==> src/rtl/seq_bit_serializer.sv <==
// rtl/seq_bit_serializer.sv - WIDTH-bit word to MSB-first serial bit stream, valid/ready input.
// Optional build macro SER_PARITY_EN appends one even-parity bit per frame.
module seq_bit_serializer #(
  parameter int   WIDTH    = 8,
  parameter logic IDLE_BIT = 1'b0
) (
  input  logic             clk,
  input  logic             rst_n,
  input  logic             s_valid,
  input  logic [WIDTH-1:0] s_data,
  output logic             s_ready,
  output logic             bit_out,
  output logic             bit_valid,
  output logic             busy,
  output logic             frame_done
);

`ifdef SER_PARITY_EN
  localparam int FLEN = WIDTH + 1;
`else
  localparam int FLEN = WIDTH;
`endif
  localparam int CW = $clog2(FLEN + 1);

  typedef enum logic [1:0] {
    IDLE,
    SHIFT
`ifdef SER_PARITY_EN
    , PAR
`endif
  } state_t;

  state_t           state_q, state_d;
  logic [CW-1:0]    cnt_q, cnt_d;
  logic [WIDTH-2:0] sreg_q, sreg_d;
  logic             bo_q, bo_d;
  logic             bv_q, bv_d;
  logic             fd_q, fd_d;
  logic             last_bit;
  logic             accept;
`ifdef SER_PARITY_EN
  logic             par_q, par_d;
`endif

  // cnt_q holds the number of frame bits left, including the one now on bit_out
  assign last_bit   = (state_q != IDLE) && (cnt_q == CW'(1));
  assign s_ready    = rst_n && ((state_q == IDLE) || last_bit);
  assign accept     = s_valid && s_ready;
  assign bit_out    = bo_q;
  assign bit_valid  = bv_q;
  assign busy       = bv_q;
  assign frame_done = fd_q;

  always_comb begin
    state_d = state_q;
    cnt_d   = cnt_q;
    sreg_d  = sreg_q;
    bo_d    = bo_q;
    bv_d    = bv_q;
    fd_d    = 1'b0;
`ifdef SER_PARITY_EN
    par_d   = par_q;
`endif
    if ((state_q == IDLE) || last_bit) begin
      if (accept) begin
        state_d = SHIFT;
        cnt_d   = CW'(FLEN);
        sreg_d  = s_data[WIDTH-2:0];
        bo_d    = s_data[WIDTH-1];
        bv_d    = 1'b1;
`ifdef SER_PARITY_EN
        par_d   = ^s_data;
`endif
      end else begin
        state_d = IDLE;
        cnt_d   = '0;
        bo_d    = IDLE_BIT;
        bv_d    = 1'b0;
      end
    end else begin
      cnt_d  = cnt_q - CW'(1);
      sreg_d = sreg_q << 1;
      bv_d   = 1'b1;
      fd_d   = (cnt_q == CW'(2));
`ifdef SER_PARITY_EN
      // data bit 0 is on the line: parity goes out next
      if (cnt_q == CW'(2)) begin
        state_d = PAR;
        bo_d    = par_q;
      end else begin
        bo_d    = sreg_q[WIDTH-2];
      end
`else
      bo_d = sreg_q[WIDTH-2];
`endif
    end
  end

  always_ff @(posedge clk) begin
    if (!rst_n) begin
      state_q <= IDLE;
      cnt_q   <= '0;
      sreg_q  <= '0;
      bo_q    <= IDLE_BIT;
      bv_q    <= 1'b0;
      fd_q    <= 1'b0;
`ifdef SER_PARITY_EN
      par_q   <= 1'b0;
`endif
    end else begin
      state_q <= state_d;
      cnt_q   <= cnt_d;
      sreg_q  <= sreg_d;
      bo_q    <= bo_d;
      bv_q    <= bv_d;
      fd_q    <= fd_d;
`ifdef SER_PARITY_EN
      par_q   <= par_d;
`endif
    end
  end

endmodule

==> config.mk <==
export PLATFORM = asap7
export DESIGN_NAME = seq_bit_serializer
export DESIGN_NICKNAME = d
export VERILOG_FILES = /design/src/rtl/seq_bit_serializer.sv
export SDC_FILE = /design/constraint.sdc
export NUM_CORES = 1
export LEC_CHECK = 0
export CORE_ASPECT_RATIO = 1.2
export CORE_MARGIN = 2
export CORE_UTILIZATION = 35
export CORNER = BC
export CTS_CLUSTER_SIZE = 40
export DETAILED_ROUTE_END_ITERATION = 8
export DONT_BUFFER_PORTS = 1
export PLACE_DENSITY = 0.57
export SLEW_MARGIN = 20
export SYNTH_ARGS = -nofsm -noshare
export SYNTH_HDL_FRONTEND = slang
export SYNTH_SLANG_ARGS = --single-unit
export TNS_END_PERCENT = 50
==> constraint.sdc <==
# times in ps, capacitances in fF
create_clock -name clk -period 170 [get_ports clk]
set_clock_uncertainty 10 [all_clocks]
set_input_delay 34 -clock clk [delete_from_list [all_inputs] [get_ports clk]]
set_output_delay 34 -clock clk [all_outputs]
set_load 1 [all_outputs]
==> asap7_excerpts/config.mk <==
# From asap7/config.mk (excerpt)
# The design's config.mk overrides what is set with ?=.
export DONT_USE_CELLS          = *x1p*_ASAP7* *xp*_ASAP7*
export DONT_USE_CELLS          += SDF* ICG*
export PLACE_DENSITY ?= 0.60
export MIN_ROUTING_LAYER       ?= M2
export MIN_CLK_ROUTING_LAYER   ?= M4
export MAX_ROUTING_LAYER       ?= M7
==> asap7_excerpts/tech.lef <==
# From asap7/lef/asap7_tech_1x_201209.lef (excerpt)
LAYER M1
  TYPE ROUTING ;
  DIRECTION VERTICAL ;
  PITCH 0.036 ;
  WIDTH 0.018 ;
END M1
LAYER M2
  TYPE ROUTING ;
  DIRECTION HORIZONTAL ;
  WIDTH 0.018 ;
  PITCH 0.045 0.036 ;
END M2
LAYER M3
  TYPE ROUTING ;
  DIRECTION VERTICAL ;
  PITCH 0.036 ;
  WIDTH 0.018 ;
END M3
LAYER M4
  TYPE ROUTING ;
  DIRECTION HORIZONTAL ;
  PITCH 0.048 ;
  WIDTH 0.024 ;
END M4
LAYER M5
  TYPE ROUTING ;
  DIRECTION VERTICAL ;
  PITCH 0.048 ;
  WIDTH 0.024 ;
END M5
LAYER M6
  TYPE ROUTING ;
  DIRECTION HORIZONTAL ;
  PITCH 0.064 ;
  WIDTH 0.032 ;
END M6
LAYER M7
  TYPE ROUTING ;
  DIRECTION VERTICAL ;
  PITCH 0.064 ;
  WIDTH 0.032 ;
  TYPE ROUTING ;
  DIRECTION VERTICAL ;
END M7
# From asap7/lef/asap7sc7p5t_28_R_1x_220121a.lef (excerpt)
SITE asap7sc7p5t
  CLASS CORE ;
  SIZE 0.054 BY 0.270 ;
END asap7sc7p5t
==> asap7_excerpts/setRC.tcl <==
# From asap7/setRC.tcl (excerpt)
# kohm/um and fF/um, for estimates until the routed wires are extracted.
set_layer_rc -layer M2 -resistance 4.62311E-02 -capacitance 1.84542E-01
set_layer_rc -layer M3 -resistance 3.63251E-02 -capacitance 1.53955E-01
set_layer_rc -layer M4 -resistance 2.03083E-02 -capacitance 1.89434E-01
set_layer_rc -layer M5 -resistance 1.93005E-02 -capacitance 1.71593E-01
set_layer_rc -layer M6 -resistance 1.18619E-02 -capacitance 1.76146E-01
set_layer_rc -layer M7 -resistance 1.25311E-02 -capacitance 1.47030E-01
set_wire_rc -signal -resistance 3.23151E-02 -capacitance 1.73323E-01
set_wire_rc -clock -resistance 5.13971E-02 -capacitance 1.44549E-01
==> asap7_excerpts/cells.lib <==
/* Parts of the Liberty data used for synthesis and timing (excerpt, values as in the source).
   Cells: for some kinds of gate, the type with the most total area after synthesis of run 1. Some
   cells of the worst setup path after synthesis of run 1 are included. Delay tables are given for
   some arcs of that path, cut to the rows and columns near its slews and loads. The other tables
   are samples, cut to their first index points. Units and nominal conditions, the same in each
   file, are given once. Other cells, attributes and tables are omitted. */
/* asap7/lib/NLDM/asap7sc7p5t_AO_RVT_FF_nldm_211120.lib.gz */
library (asap7sc7p5t_AO_RVT_FF_nldm_211120) {
  delay_model : table_lookup;
  capacitive_load_unit (1,ff);
  leakage_power_unit : "1pW";
  time_unit : "1ps";
  voltage_unit : "1V";
  nom_temperature : 0;
  nom_voltage : 0.77;
  operating_conditions (PVT_0P77V_0C) {
    process : 1;
    temperature : 0;
    voltage : 0.77;
  }
  cell (AO21x1_ASAP7_75t_R) {
    area : 0.08748;
    leakage_power () {
      value : 82.0151;
    }
    pin (Y) {
      direction : output;
      function : "(A1 * A2) + (B)";
    }
    pin (A1) {
      direction : input;
      capacitance : 0.620008;
    }
    pin (A2) {
      direction : input;
      capacitance : 0.634173;
    }
    pin (B) {
      direction : input;
      capacitance : 0.634463;
    }
  }
}
/* asap7/lib/NLDM/asap7sc7p5t_INVBUF_RVT_FF_nldm_220122.lib.gz */
library (asap7sc7p5t_INVBUF_RVT_FF_nldm_211120) {
  lu_table_template (delay_template_7x7_x1) {
    variable_1 : input_net_transition;
    variable_2 : total_output_net_capacitance;
  }
  cell (BUFx6f_ASAP7_75t_R) {
    area : 0.1458;
    pin (Y) {
      direction : output;
      function : "A";
      timing () {
        related_pin : "A";
        timing_sense : positive_unate;
        timing_type : combinational;
        cell_rise (delay_template_7x7_x1) {
          index_1 ("20, 40, 80");
          index_2 ("5.76, 11.52");
          values ( \
            "17.0001, 19.9247", \
            "20.5212, 23.5191", \
            "25.1298, 28.2278" \
          );
        }
      }
    }
    pin (A) {
      direction : input;
      capacitance : 1.33316;
    }
  }
  cell (INVx2_ASAP7_75t_R) {
    area : 0.05832;
    pin (Y) {
      direction : output;
      function : "!A";
      timing () {
        related_pin : "A";
        timing_sense : negative_unate;
        timing_type : combinational;
        cell_rise (delay_template_7x7_x1) {
          index_1 ("20, 40");
          index_2 ("1.44, 2.88");
          values ( \
            "8.25895, 11.2629", \
            "10.978, 14.9511" \
          );
        }
      }
    }
    pin (A) {
      direction : input;
      capacitance : 1.32045;
    }
  }
}
/* asap7/lib/NLDM/asap7sc7p5t_OA_RVT_FF_nldm_211120.lib.gz */
library (asap7sc7p5t_OA_RVT_FF_nldm_211120) {
  lu_table_template (delay_template_7x7_x1) {
    variable_1 : input_net_transition;
    variable_2 : total_output_net_capacitance;
  }
  cell (OA211x2_ASAP7_75t_R) {
    area : 0.11664;
    leakage_power () {
      value : 109.87;
    }
    pin (Y) {
      direction : output;
      function : "(A1 * B * C) + (A2 * B * C)";
    }
    pin (A1) {
      direction : input;
      capacitance : 0.541166;
    }
    pin (A2) {
      direction : input;
      capacitance : 0.570419;
    }
    pin (B) {
      direction : input;
      capacitance : 0.437017;
    }
    pin (C) {
      direction : input;
      capacitance : 0.447261;
    }
  }
  cell (OA31x2_ASAP7_75t_R) {
    area : 0.2187;
    pin (Y) {
      direction : output;
      function : "(A1 * B1) + (A2 * B1) + (A3 * B1)";
      timing () {
        related_pin : "A2";
        timing_sense : positive_unate;
        timing_type : combinational;
        cell_rise (delay_template_7x7_x1) {
          index_1 ("10, 20");
          index_2 ("5.76, 11.52");
          values ( \
            "28.0835, 36.2286", \
            "31.002, 39.1537" \
          );
        }
      }
    }
    pin (A1) {
      direction : input;
      capacitance : 0.976859;
    }
    pin (A2) {
      direction : input;
      capacitance : 0.981166;
    }
    pin (A3) {
      direction : input;
      capacitance : 1.15869;
    }
    pin (B1) {
      direction : input;
      capacitance : 0.556164;
    }
  }
}
/* asap7/lib/NLDM/asap7sc7p5t_SIMPLE_RVT_FF_nldm_211120.lib.gz */
library (asap7sc7p5t_SIMPLE_RVT_FF_nldm_250407) {
  lu_table_template (delay_template_7x7) {
    variable_1 : input_net_transition;
    variable_2 : total_output_net_capacitance;
  }
  cell (NAND2x1_ASAP7_75t_R) {
    area : 0.08748;
    cell_leakage_power : 73.0228;
    leakage_power () {
      value : 73.0228;
    }
    pin (Y) {
      direction : output;
      function : "(!A) + (!B)";
      timing () {
        related_pin : "B";
        timing_sense : negative_unate;
        timing_type : combinational;
        cell_fall (delay_template_7x7) {
          index_1 ("10, 20");
          index_2 ("0.72, 1.44");
          values ( \
            "6.2146, 8.04685", \
            "7.52647, 9.95867" \
          );
        }
      }
    }
    pin (A) {
      direction : input;
      capacitance : 1.07898;
    }
    pin (B) {
      direction : input;
      capacitance : 1.08055;
    }
  }
}
/* asap7/lib/NLDM/asap7sc7p5t_SEQ_RVT_FF_nldm_220123.lib */
library (asap7sc7p5t_SEQ_RVT_FF_nldm_220123) {
  lu_table_template (delay_template_7x7) {
    variable_1 : input_net_transition;
    variable_2 : total_output_net_capacitance;
  }
  power_lut_template (passive_power_template_7x1) {
    variable_1 : input_transition_time;
  }
  cell (DFFHQNx1_ASAP7_75t_R) {
    area : 0.2916;
    leakage_power () {
      value : 150.698;
    }
    pin (QN) {
      direction : output;
      function : "IQN";
      timing () {
        related_pin : "CLK";
        timing_sense : non_unate;
        timing_type : rising_edge;
        cell_fall (delay_template_7x7) {
          index_1 ("5, 10");
          index_2 ("2.88, 5.76, 11.52");
          values ( \
            "41.5655, 50.4255, 65.2031", \
            "43.095, 51.954, 66.7169" \
          );
        }
      }
    }
    pin (CLK) {
      direction : input;
      capacitance : 0.52201;
      internal_power () {
        when : "(!D * !QN)";
        fall_power (passive_power_template_7x1) {
          index_1 ("5, 10, 20");
          values ( \
            "0.729938, 0.724046, 0.718802" \
          );
        }
      }
    }
    pin (D) {
      direction : input;
      capacitance : 0.62135;
    }
    ff (IQN,IQNN) {
      clocked_on : "CLK";
      next_state : "!D";
    }
  }
}
# Cells and area after synthesis of run 1, for the excerpt's cell types
# cell_type n area_um2
set synth_cells_by_type {}
lappend synth_cells_by_type {DFFHQNx1 15 4.374}
lappend synth_cells_by_type {OA211x2 7 0.816}
lappend synth_cells_by_type {NAND2x1 8 0.700}
lappend synth_cells_by_type {AO21x1 7 0.612}
lappend synth_cells_by_type {BUFx6f 2 0.292}
lappend synth_cells_by_type {OA31x2 1 0.219}
lappend synth_cells_by_type {INVx2 1 0.058}
lappend synth_cells_by_type {{other types (9)} 34 3.033}
lappend synth_cells_by_type {{all cells} 75 10.104}

# Worst setup path after synthesis of run 1, arc by arc
# No wires, ideal clock.
dict set report synth_launch {
  kind {register to register}
  launch_clock_arrival_ps 0.0
}
# cell_type pins edges in_slew_ps fanout load_cap_fF cell_delay_ps out_arrival_ps
set synth_path_arcs {}
lappend synth_path_arcs {DFFHQNx1 {CLK -> QN} {rise -> fall} 0.0 5 5.12 46.9 46.9}
lappend synth_path_arcs {INVx2 {A -> Y} {fall -> rise} 35.2 2 1.62 10.8 57.7}
lappend synth_path_arcs {OA31x2 {A2 -> Y} {rise -> rise} 12.9 6 6.23 29.6 87.3}
lappend synth_path_arcs {BUFx6f {A -> Y} {rise -> rise} 23.6 10 6.67 18.1 105.4}
lappend synth_path_arcs {NAND2x1 {B -> Y} {rise -> fall} 10.5 1 0.43 5.5 110.9}
lappend synth_path_arcs {OA211x2 {B -> Y} {fall -> fall} 6.9 1 0.62 24.5 135.4}
dict set report synth_path_end {
  arrival_time_ps 135.4
  required_time_ps 149.9
  slack_ps 14.5
}

==> out/summary.md, run 1 <==
• outcome: completed
• vias in the first global route: 615
• Syn-to-layout area delta: 18.76%
• RD Place Congestion: 0.4997
• row cnt: 21
• die area: 88.02 sq um
• Post-Route Hold Slack: 2.906 ps
• maximum VDD drop: 6045 uV
• overall power after layout: 0.2832 mW
• power per unit of standard cell area: 23600 mW/mm^2
• area of the mapped netlist: 10.10 sq um
• cell depth of the worst min-delay path: 2
• cell leakage power: 7.087 nW
• transition time at the pin with the least slew margin: 47.25 ps
• placeable core region: 27.25 sq um
• first-pass GRT wire length: 283 microns
• Routed wire per std cell: 1.460 microns
• RSZ-0062 raised after global routing: true
• worst reg-to-reg path cell count: 5
• DRT Wirelength: 184 microns
• Hold Startpoint: s_data[7]
• Clock H-tree levels: 1
• number of antenna cells inserted: 0
• capture endpoint of the worst hold path: bit_out
• cells along the critical path: AND2x2 > AO31x2 > AND2x4
• Unique masters post-synth: 16
• proportion of synthesized chip area in sequential cells: 0.4329
• first-pass detailed-route iteration total: 3
• WP data required: 126 ps
• Post-layout nets: 96
• Async S/R FF share, synth: 0
• register bit total from synthesis: 15
• latest clock arrival within the worst-skew pair: 32 ps
• Mean Syn Cell Area: 0.1347 sq um
• number of port buffers: 0
• ys flop type: DFFHQNx1
• critical path type: flop to primary output
• pin count of the biggest net entering global routing: 17
• via count: 643
• MaxCap Viol Count: 0
• number of violations reported at the end of detailed-routing iteration 0: 15
• endpoint arrival time on the critical path: 125 ps
• Die Height: 9.885 microns
• setup total negative slack: 0 ps
• worst slew slack as a fraction of its limit: 0.8523
• total congestion overflow after global routing: 0
• fraction of final layout cells sized beyond drive strength 1: 0.4048
• CTS sink cnt: 15
• Global Route Usage Sum: 0.02647
• DR vias/cell: 5.103
• Achievable Freq: 5927 MHz
• overall die width: 8.904 microns
• peak fanout along the critical path: 2
• sort of element at the end of the critical path: primary output
• number of endpoints failing setup at the final stage: 0
• CTS tree: done
• minimum period implied by the final worst setup slack: 168.7 ps
• detailed-route DRC error count: 0
• critical path startpoint category: flop
• cell chosen for the clock root: BUFx2
• Detail Route Antenna Nets: 0
• Layout Utilization: 0.4403
• number of instances in the synthesized netlist: 75
• # IOs: 16
• detailed placer's ending HPWL: 124.2 microns
• Hold WC Path Type: primary input to flop
• end of the worst register-to-register path: cnt_q[2]
• Clk pin slew, worst setup/hold paths: 20 ps
• launching point of the worst reg2reg path: cnt_q[2]
• clock buffers created by TritonCTS: 3
• Initial Util: 0.3708
• period utilisation layout: 0.9924
• r2r setup slk: 10 ps
• final hold violation count: 0
• fin. max-slew vios: 0
• number of warning messages in the yosys log: 1
• Clock Path Buffers: 2
• number of nets produced by synthesis: 86
• Crit path largest cell delay: 41 ps
• crit path max-delay cell type: DFFHQNx1
layout by cell type (no fill, tap or decap):
master	instances
DFFHQNx1	15
NAND2x1	8
BUFx2	8
AO21x1	7
NOR2x1	7
OA211x2	7
BUFx3	7
INVx1	6
AND3x1	6
OA21x2	4
AND2x2	2
XNOR2x2	2
AO31x2	1
AND2x4	1
INVx2	1
OA31x2	1
AOI21x1	1
per-layer routing:
metal / vias to the layer above / wire (microns) / global-route usage
M1: 265 / - / -
M2: 340 / 72 / 0.04898
M3: 24 / 74 / 0.04411
M4: 14 / 18 / 0.01680
M5: 0 / 19 / 0.02247
M6: 0 / 0 / 0
M7: - / 0 / 0
where the power goes:
group / internal (mW) / switching (mW)
clock network: 0.0314 / 0.0428
logic: 0.0333 / 0.0233
registers: 0.145 / 0.00728
what timing repair did:
| item | in CTS | in global routing |
|---|---|---|
| setup buffers | 5 | 0 |
| gates resized for setup | 1 | 0 |
| hold buffers | 3 | 1 |
| setup endpoints to repair | 1 | 1 |
| pin swaps | 3 | 2 |
| hold endpoints to repair | 7 | 1 |
metrics by stage:
step           cells  worst slack, ps  instance area [sq um]
6_report         126            1.290                  12.00
5_1_grt          126           -4.622                  12.00
3_3_place_gp     113            9.872                  10.92
4_1_cts          125         -0.09485                  11.93
2_1_floorplan     75            14.47                  10.10
3_5_place_dp     113            8.577                  10.92
cells by family (layout without fill, tap and decap cells):
logic type      Yosys count  count (layout)  share of synthesized area
simple gates             24              24                     0.2078
compound gates           21              21                     0.2381
flops                    15              15                     0.4329
buf+inv                  13              22                    0.08947
xor+xnor                  2               2                    0.03175
final cells by class:
class,count,area (sq um)
timing repair buffer,11,0.9040
sequential,15,4.374
clock buffer,4,0.2916
multi-input combinational,47,4.884
fill,150,15.25
inverter,7,0.3208
tap,42,1.225
Yosys cell counts (2+ instances only):
| cell type | instances | area, sq um |
|---|---|---|
| AND2x2 | 3 | 0.2624 |
| INVx1 | 6 | 0.2624 |
| NOR2x1 | 7 | 0.6124 |
| OA21x2 | 4 | 0.4082 |
| BUFx6f | 2 | 0.2916 |
| AND3x1 | 6 | 0.5249 |
| OA211x2 | 7 | 0.8165 |
| NAND2x1 | 8 | 0.6998 |
| XNOR2x2 | 2 | 0.3208 |
| DFFHQNx1 | 15 | 4.374 |
| BUFx2 | 4 | 0.2916 |
| AO21x1 | 7 | 0.6124 |
sequential cells by signal (all words and copies together) (netlist names):
signal      cells
sreg_q          7
cnt_q           4
bit_valid       1
state_q         1
frame_done      1
bit_out         1
worst max-delay path: cells and delay by family, from the launching register on:
family | cells | cell delay (ps)
compound gates | 1 | 18
simple gates | 2 | 33
flops | 1 | 41
worst max path at each step:
stage	from	end	slack, ps
after floorplan	cnt_q[1]	sreg_q[4]	14
after global placement	cnt_q[2]	cnt_q[2]	10
after detailed placement	cnt_q[2]	cnt_q[2]	9
after CTS	cnt_q[2]	s_ready	-0.09
after global routing	cnt_q[3]	s_ready	-5
final	cnt_q[3]	s_ready	1
Note: power is estimated with default switching activity, not from simulation.
==> run 2: changes to the inputs <==
--- a/config.mk
+++ b/config.mk
@@ -5,6 +5,8 @@
 export SDC_FILE = /design/constraint.sdc
 export NUM_CORES = 1
 export LEC_CHECK = 0
+export CELL_PAD_IN_SITES_DETAIL_PLACEMENT = 1
+export CELL_PAD_IN_SITES_GLOBAL_PLACEMENT = 2
 export CORE_ASPECT_RATIO = 1.2
 export CORE_MARGIN = 2
 export CORE_UTILIZATION = 35
@@ -12,7 +14,7 @@
 export CTS_CLUSTER_SIZE = 40
 export DETAILED_ROUTE_END_ITERATION = 8
 export DONT_BUFFER_PORTS = 1
-export PLACE_DENSITY = 0.57
+export PLACE_DENSITY = 0.78
 export SLEW_MARGIN = 20
 export SYNTH_ARGS = -nofsm -noshare
 export SYNTH_HDL_FRONTEND = slang
==> constraint.sdc (replaced) <==
# times in ps, capacitances in fF
create_clock -name clk -period 180 [get_ports clk]
set_clock_uncertainty 10 [all_clocks]
set_input_delay 36 -clock clk [delete_from_list [all_inputs] [get_ports clk]]
set_output_delay 36 -clock clk [all_outputs]
set_load 1 [all_outputs]
==> out/summary.md, run 2 (synthesized netlist as in run 1, its figures left out) <==
• Clock Path Buffers: 2, unchanged
• row cnt: 21, unchanged
• biggest registers after layout: sreg_q x7, cnt_q x4
• critical path startpoint category: flop
• transition time at the pin with the least slew margin: 49.06 ps, +1.811 ps
• critical path type: flop to primary output
• fin. max-slew vios: 0, unchanged
• minimum period implied by the final worst setup slack: 171.6 ps
• worst slew slack as a fraction of its limit: 0.8467, -0.005660
• Achievable Freq: 5828 MHz
• RD Place Congestion: 0.4890, -2.1%
• Post-layout nets: 96, unchanged
• endpoint arrival time on the critical path: 126 ps, about the same
• # IOs: 16, unchanged
• CTS sink cnt: 15, unchanged
• max FFs per register: 7, unchanged
• top library cells by usage in the layout, fill and taps aside: DFFHQNx1, NAND2x1, BUFx3
• Clock H-tree levels: 1, unchanged
• number of port buffers: 0, unchanged
• sort of element at the end of the critical path: primary output
• number of endpoints failing setup at the final stage: 0, unchanged
• Die Height: 9.885 microns, unchanged
• total congestion overflow after global routing: 0, unchanged
• setup total negative slack: 0 ps, unchanged
• first-pass GRT wire length: 289 microns, +2.1%
• power per unit of standard cell area: 22290 mW/mm^2, -5.5%
• cell leakage power: 7.205 nW, +1.7%
• Detail Route Antenna Nets: 0, unchanged
• final hold violation count: 0, unchanged
• Global Route Usage Sum: 0.02615, -0.0003200
• DRT Wirelength: 181 microns, -1.6%
• RSZ-0062 raised after global routing: false
• placeable core region: 27.25 sq um, unchanged
• number of antenna cells inserted: 0, unchanged
• peak fanout along the critical path: 2, unchanged
• latest clock arrival within the worst-skew pair: 31 ps, about the same
• fraction of final layout cells sized beyond drive strength 1: 0.4167, +0.01190
• most common library cell in the layout ignoring fill and taps: DFFHQNx1
• CTS tree: done
• DR vias/cell: 5.063, -0.78%
• number of violations reported at the end of detailed-routing iteration 0: 15, unchanged
• overall die width: 8.904 microns, unchanged
• pre-CTS setup slack: 15.57 ps, +6.990 ps
• clock buffers created by TritonCTS: 3, unchanged
• Clk pin slew, worst setup/hold paths: 19 ps, about the same
• MaxCap Viol Count: 0, unchanged
• Initial Util: 0.3708, unchanged
• overall power after layout: 0.2681 mW, -5.3%
• pin count of the biggest net entering global routing: 17, unchanged
• register with the highest flop count: sreg_q
• WP data required: 134 ps, +8 ps
• period utilisation layout: 0.9533
• outcome: completed
• first-pass detailed-route iteration total: 2, -1
• detailed placer's ending HPWL: 128 microns, +3.1%
• Post-Route Hold Slack: 3.792 ps, +0.8862 ps
• cell chosen for the clock root: BUFx2
• cell count after placement: 112, -0.88%
• post-route insts no fill: 126, unchanged
• via count: 638, -0.78%
• detailed-route DRC error count: 0, unchanged
• maximum VDD drop: 6603 uV, +9.2%
• die area: 88.02 sq um, unchanged
• Routed wire per std cell: 1.437 microns, -1.6%
• vias in the first global route: 634, +3.1%
• Hold WC Path Type: primary input to flop
• worst setup margin: 8.411 ps, +7.121 ps
• Syn-to-layout area delta: 19.05%
## run 2: cell count changes in the layout (fill, tap and decap cells not counted)
cell      delta
DFFHQNx2     +1
BUFx2        -1
DFFHQNx1     -1
BUFx3        +1
## run 2: stage by stage
| stage | area [sq um] | utilization |
|---|---|---|
| finish | 12.03 | 0.4414 |
| global route | 12.03 | 0.4414 |
| CTS | 11.63 | 0.4270 |
| detailed placement | 10.83 | 0.3975 |
| global placement | 10.83 | 0.3975 |
| floorplan | 10.10 | - |
## run 2: where the power goes
group	total [mW]	internal, mW	switching [mW]
Combinational	0.0539	0.0317	0.0222
Clock	0.0703	0.0297	0.0407
Sequential	0.144	0.137	0.00675
Total	0.268	0.199	0.0696
## run 2: final timing paths
kind / from / end / slack (ps) / depth (start not counted)
hold / removal: s_valid / cnt_q[3] / 4 / 2
setup reg to reg: cnt_q[2] / cnt_q[2] / 17 / 5
hold reg to reg: state_q[0] / cnt_q[1] / 38 / 2
setup / recovery: cnt_q[3] / s_ready / 8 / 3
## run 2: worst max-delay path: stages, from the launching register on
cell	delay, ps
DFFHQNx1	41
AND2x2	19
AO31x2	18
AND2x4	15
## run 2: cell type report
type,count,area (sq um)
inverter,7,0.3208
multi-input combinational,47,4.884
fill,174,15.22
clock buffer,4,0.2916
tap,42,1.225
sequential,15,4.389
timing repair buffer,11,0.9185
## run 2: routing by layer
metal  part of all wire  track usage  up-vias  wire length, microns
M1                    -            -      265                     -
M2                 0.41      0.05304      334                    74
M3                 0.44      0.04618       28                    80
M4                 0.10      0.01913       11                    19
M5                0.039      0.01100        0                     7
M6                    0            0        0                     0
M7                    0            0        -                     0
## run 2: repair_timing
item | in CTS | in global routing
setup buffers | 4 | 3
resized for setup | 1 | 1
pin swaps | 0 | 1
hold buffers | 2 | 1
endpoints found under the setup margin | 1 | 1
endpoints found under the hold margin | 5 | 1
==> run 3: changes to the inputs <==
--- a/config.mk
+++ b/config.mk
@@ -15,6 +15,7 @@
 export DETAILED_ROUTE_END_ITERATION = 8
 export DONT_BUFFER_PORTS = 1
 export PLACE_DENSITY = 0.78
+export RECOVER_POWER = 25
 export SLEW_MARGIN = 20
 export SYNTH_ARGS = -nofsm -noshare
 export SYNTH_HDL_FRONTEND = slang
==> out/summary.md, run 3 (synthesized netlist as in run 1, its figures left out) <==
• biggest registers after layout: sreg_q x7, cnt_q x4
• Initial Util: 0.3708, unchanged
• detailed-route DRC error count: 0, unchanged
• Layout Utilization: 0.4403, -0.001071
• critical path startpoint category: flop
• via count: 636, -0.31%
• first-pass detailed-route iteration total: 2, unchanged
• transition time at the pin with the least slew margin: 49.06 ps, -0.001953 ps
• CTS sink cnt: 15, unchanged
• Clock Path Buffers: 2, unchanged
• pre-CTS setup slack: 15.57 ps, unchanged
• Detail Route Antenna Nets: 0, unchanged
• end of the worst register-to-register path: cnt_q[2]
• worst setup margin: 8.441 ps, +0.02999 ps
• overall die width: 8.904 microns, unchanged
• pin count of the biggest net entering global routing: 17, unchanged
• Reg area: 4.389 sq um, unchanged
• critical path type: flop to primary output
• register with the highest flop count: sreg_q
• maximum VDD drop: 6575 uV, -0.42%
• cell depth of the worst min-delay path: 2, unchanged
• DR vias/cell: 5.048, -0.31%
• die area: 88.02 sq um, unchanged
• Hold WC Path Type: primary input to flop
• Syn-to-layout area delta: 18.76%
• detailed placer's ending HPWL: 128 microns, unchanged
• fin. max-slew vios: 0, unchanged
• latest clock arrival within the worst-skew pair: 31 ps, about the same
• # IOs: 16, unchanged
• MaxCap Viol Count: 0, unchanged
• Post-layout nets: 96, unchanged
• Die Height: 9.885 microns, unchanged
• power per unit of standard cell area: 22310 mW/mm^2, about the same
• cell count after placement: 112, unchanged
• RSZ-0062 raised after global routing: false
• Global Route Usage Sum: 0.02615, unchanged
• r2r setup slk: 17 ps, about the same
• Clk pin slew, worst setup/hold paths: 19 ps, about the same
• number of endpoints failing setup at the final stage: 0, unchanged
• fraction of final layout cells sized beyond drive strength 1: 0.4167, unchanged
• Achievable Freq: 5829 MHz, about the same
• number of antenna cells inserted: 0, unchanged
• sort of element at the end of the critical path: primary output
• clock buffers created by TritonCTS: 3, unchanged
• first-pass GRT wire length: 289 microns, unchanged
• final hold violation count: 0, unchanged
• DRT Wirelength: 182 microns, +0.55%
• row cnt: 21, unchanged
• cell area after placement: 10.83 sq um, unchanged
• top library cells by usage in the layout, fill and taps aside: DFFHQNx1, BUFx2, NAND2x1
• Hold Startpoint: s_valid
• Filler cells: 176, +1.1%
• Routed wire per std cell: 1.444 microns, +0.55%
• worst reg-to-reg path cell count: 4, -1
• most common library cell in the layout ignoring fill and taps: DFFHQNx1
• worst slew slack as a fraction of its limit: 0.8467, about the same
• outcome: completed
• cell chosen for the clock root: BUFx2
• period utilisation layout: 0.9531, about the same
• vias in the first global route: 634, unchanged
• peak fanout along the critical path: 2, unchanged
• overall power after layout: 0.2677 mW, -0.16%
• Clock H-tree levels: 1, unchanged
• endpoint arrival time on the critical path: 126 ps, about the same
• CTS tree: done
• RD Place Congestion: 0.4890, unchanged
• capture endpoint of the worst hold path: cnt_q[3]
• total congestion overflow after global routing: 0, unchanged
• number of port buffers: 0, unchanged
• setup total negative slack: 0 ps, unchanged
• post-route insts no fill: 126, unchanged
• placeable core region: 27.25 sq um, unchanged
• cell leakage power: 7.125 nW, -1.1%
• post-route cell area: 12.00 sq um, -0.24%
• max FFs per register: 7, unchanged
• launching point of the worst reg2reg path: cnt_q[0]
• minimum period implied by the final worst setup slack: 171.6 ps, -0.02999 ps
• area taken by multi-input logic gates: 4.884 sq um, unchanged
• WP data required: 134 ps, about the same
• Post-Route Hold Slack: 3.792 ps, unchanged
• number of violations reported at the end of detailed-routing iteration 0: 15, unchanged
==> run 3: cell types whose count changed in the layout (fill, tap and decap cells not counted) <==
cell   change
BUFx2      +2
BUFx3      -2
==> run 3: critical path, cell delays in order (launching register included) <==
cell      delay [ps]
DFFHQNx1          41
AND2x2            19
AO31x2            18
AND2x4            15
==> run 3: area by class of cell <==
type | instances | share of cell area
well taps | 42 | 0.1021
clock buffers | 4 | 0.02430
flip-flops and latches | 15 | 0.3657
multi-input cells | 47 | 0.4070
inverters | 7 | 0.02673
repair buffers | 11 | 0.07412
==> run 3: timing repair <==
action                     in CTS  in global routing
hold endpoints to repair        5                  1
pin swaps                       0                  1
hold buffers                    2                  1
setup buffers                   4                  3
setup endpoints to repair       1                  1
gates resized for setup         1                  1
==> run 3: how the worst max path moves through the flow <==
stage,start,endpoint,slack (ps),cells after the start
floorplan,cnt_q[1],sreg_q[4],24,5
global placement,cnt_q[0],cnt_q[2],18,3
detailed placement,cnt_q[0],cnt_q[2],16,3
CTS,cnt_q[1],s_ready,1,3
global route,cnt_q[2],s_ready,4,3
finish,cnt_q[3],s_ready,8,3
==> run 3: where the power goes <==
group	switching (mW)	internal, mW	total [mW]
Sequential	0.00670	0.137	0.144
Clock	0.0407	0.0297	0.0703
Combinational	0.0222	0.0313	0.0535
Total	0.0696	0.198	0.268
==> run 3: layer usage <==
metal  track usage  vias up  routed length [microns]
M1               -      265                        -
M2         0.05304      332                       73
M4         0.01913       11                       19
M7               0        -                        0
M5         0.01100        0                        7
M6               0        0                        0
M3         0.04618       28                       81
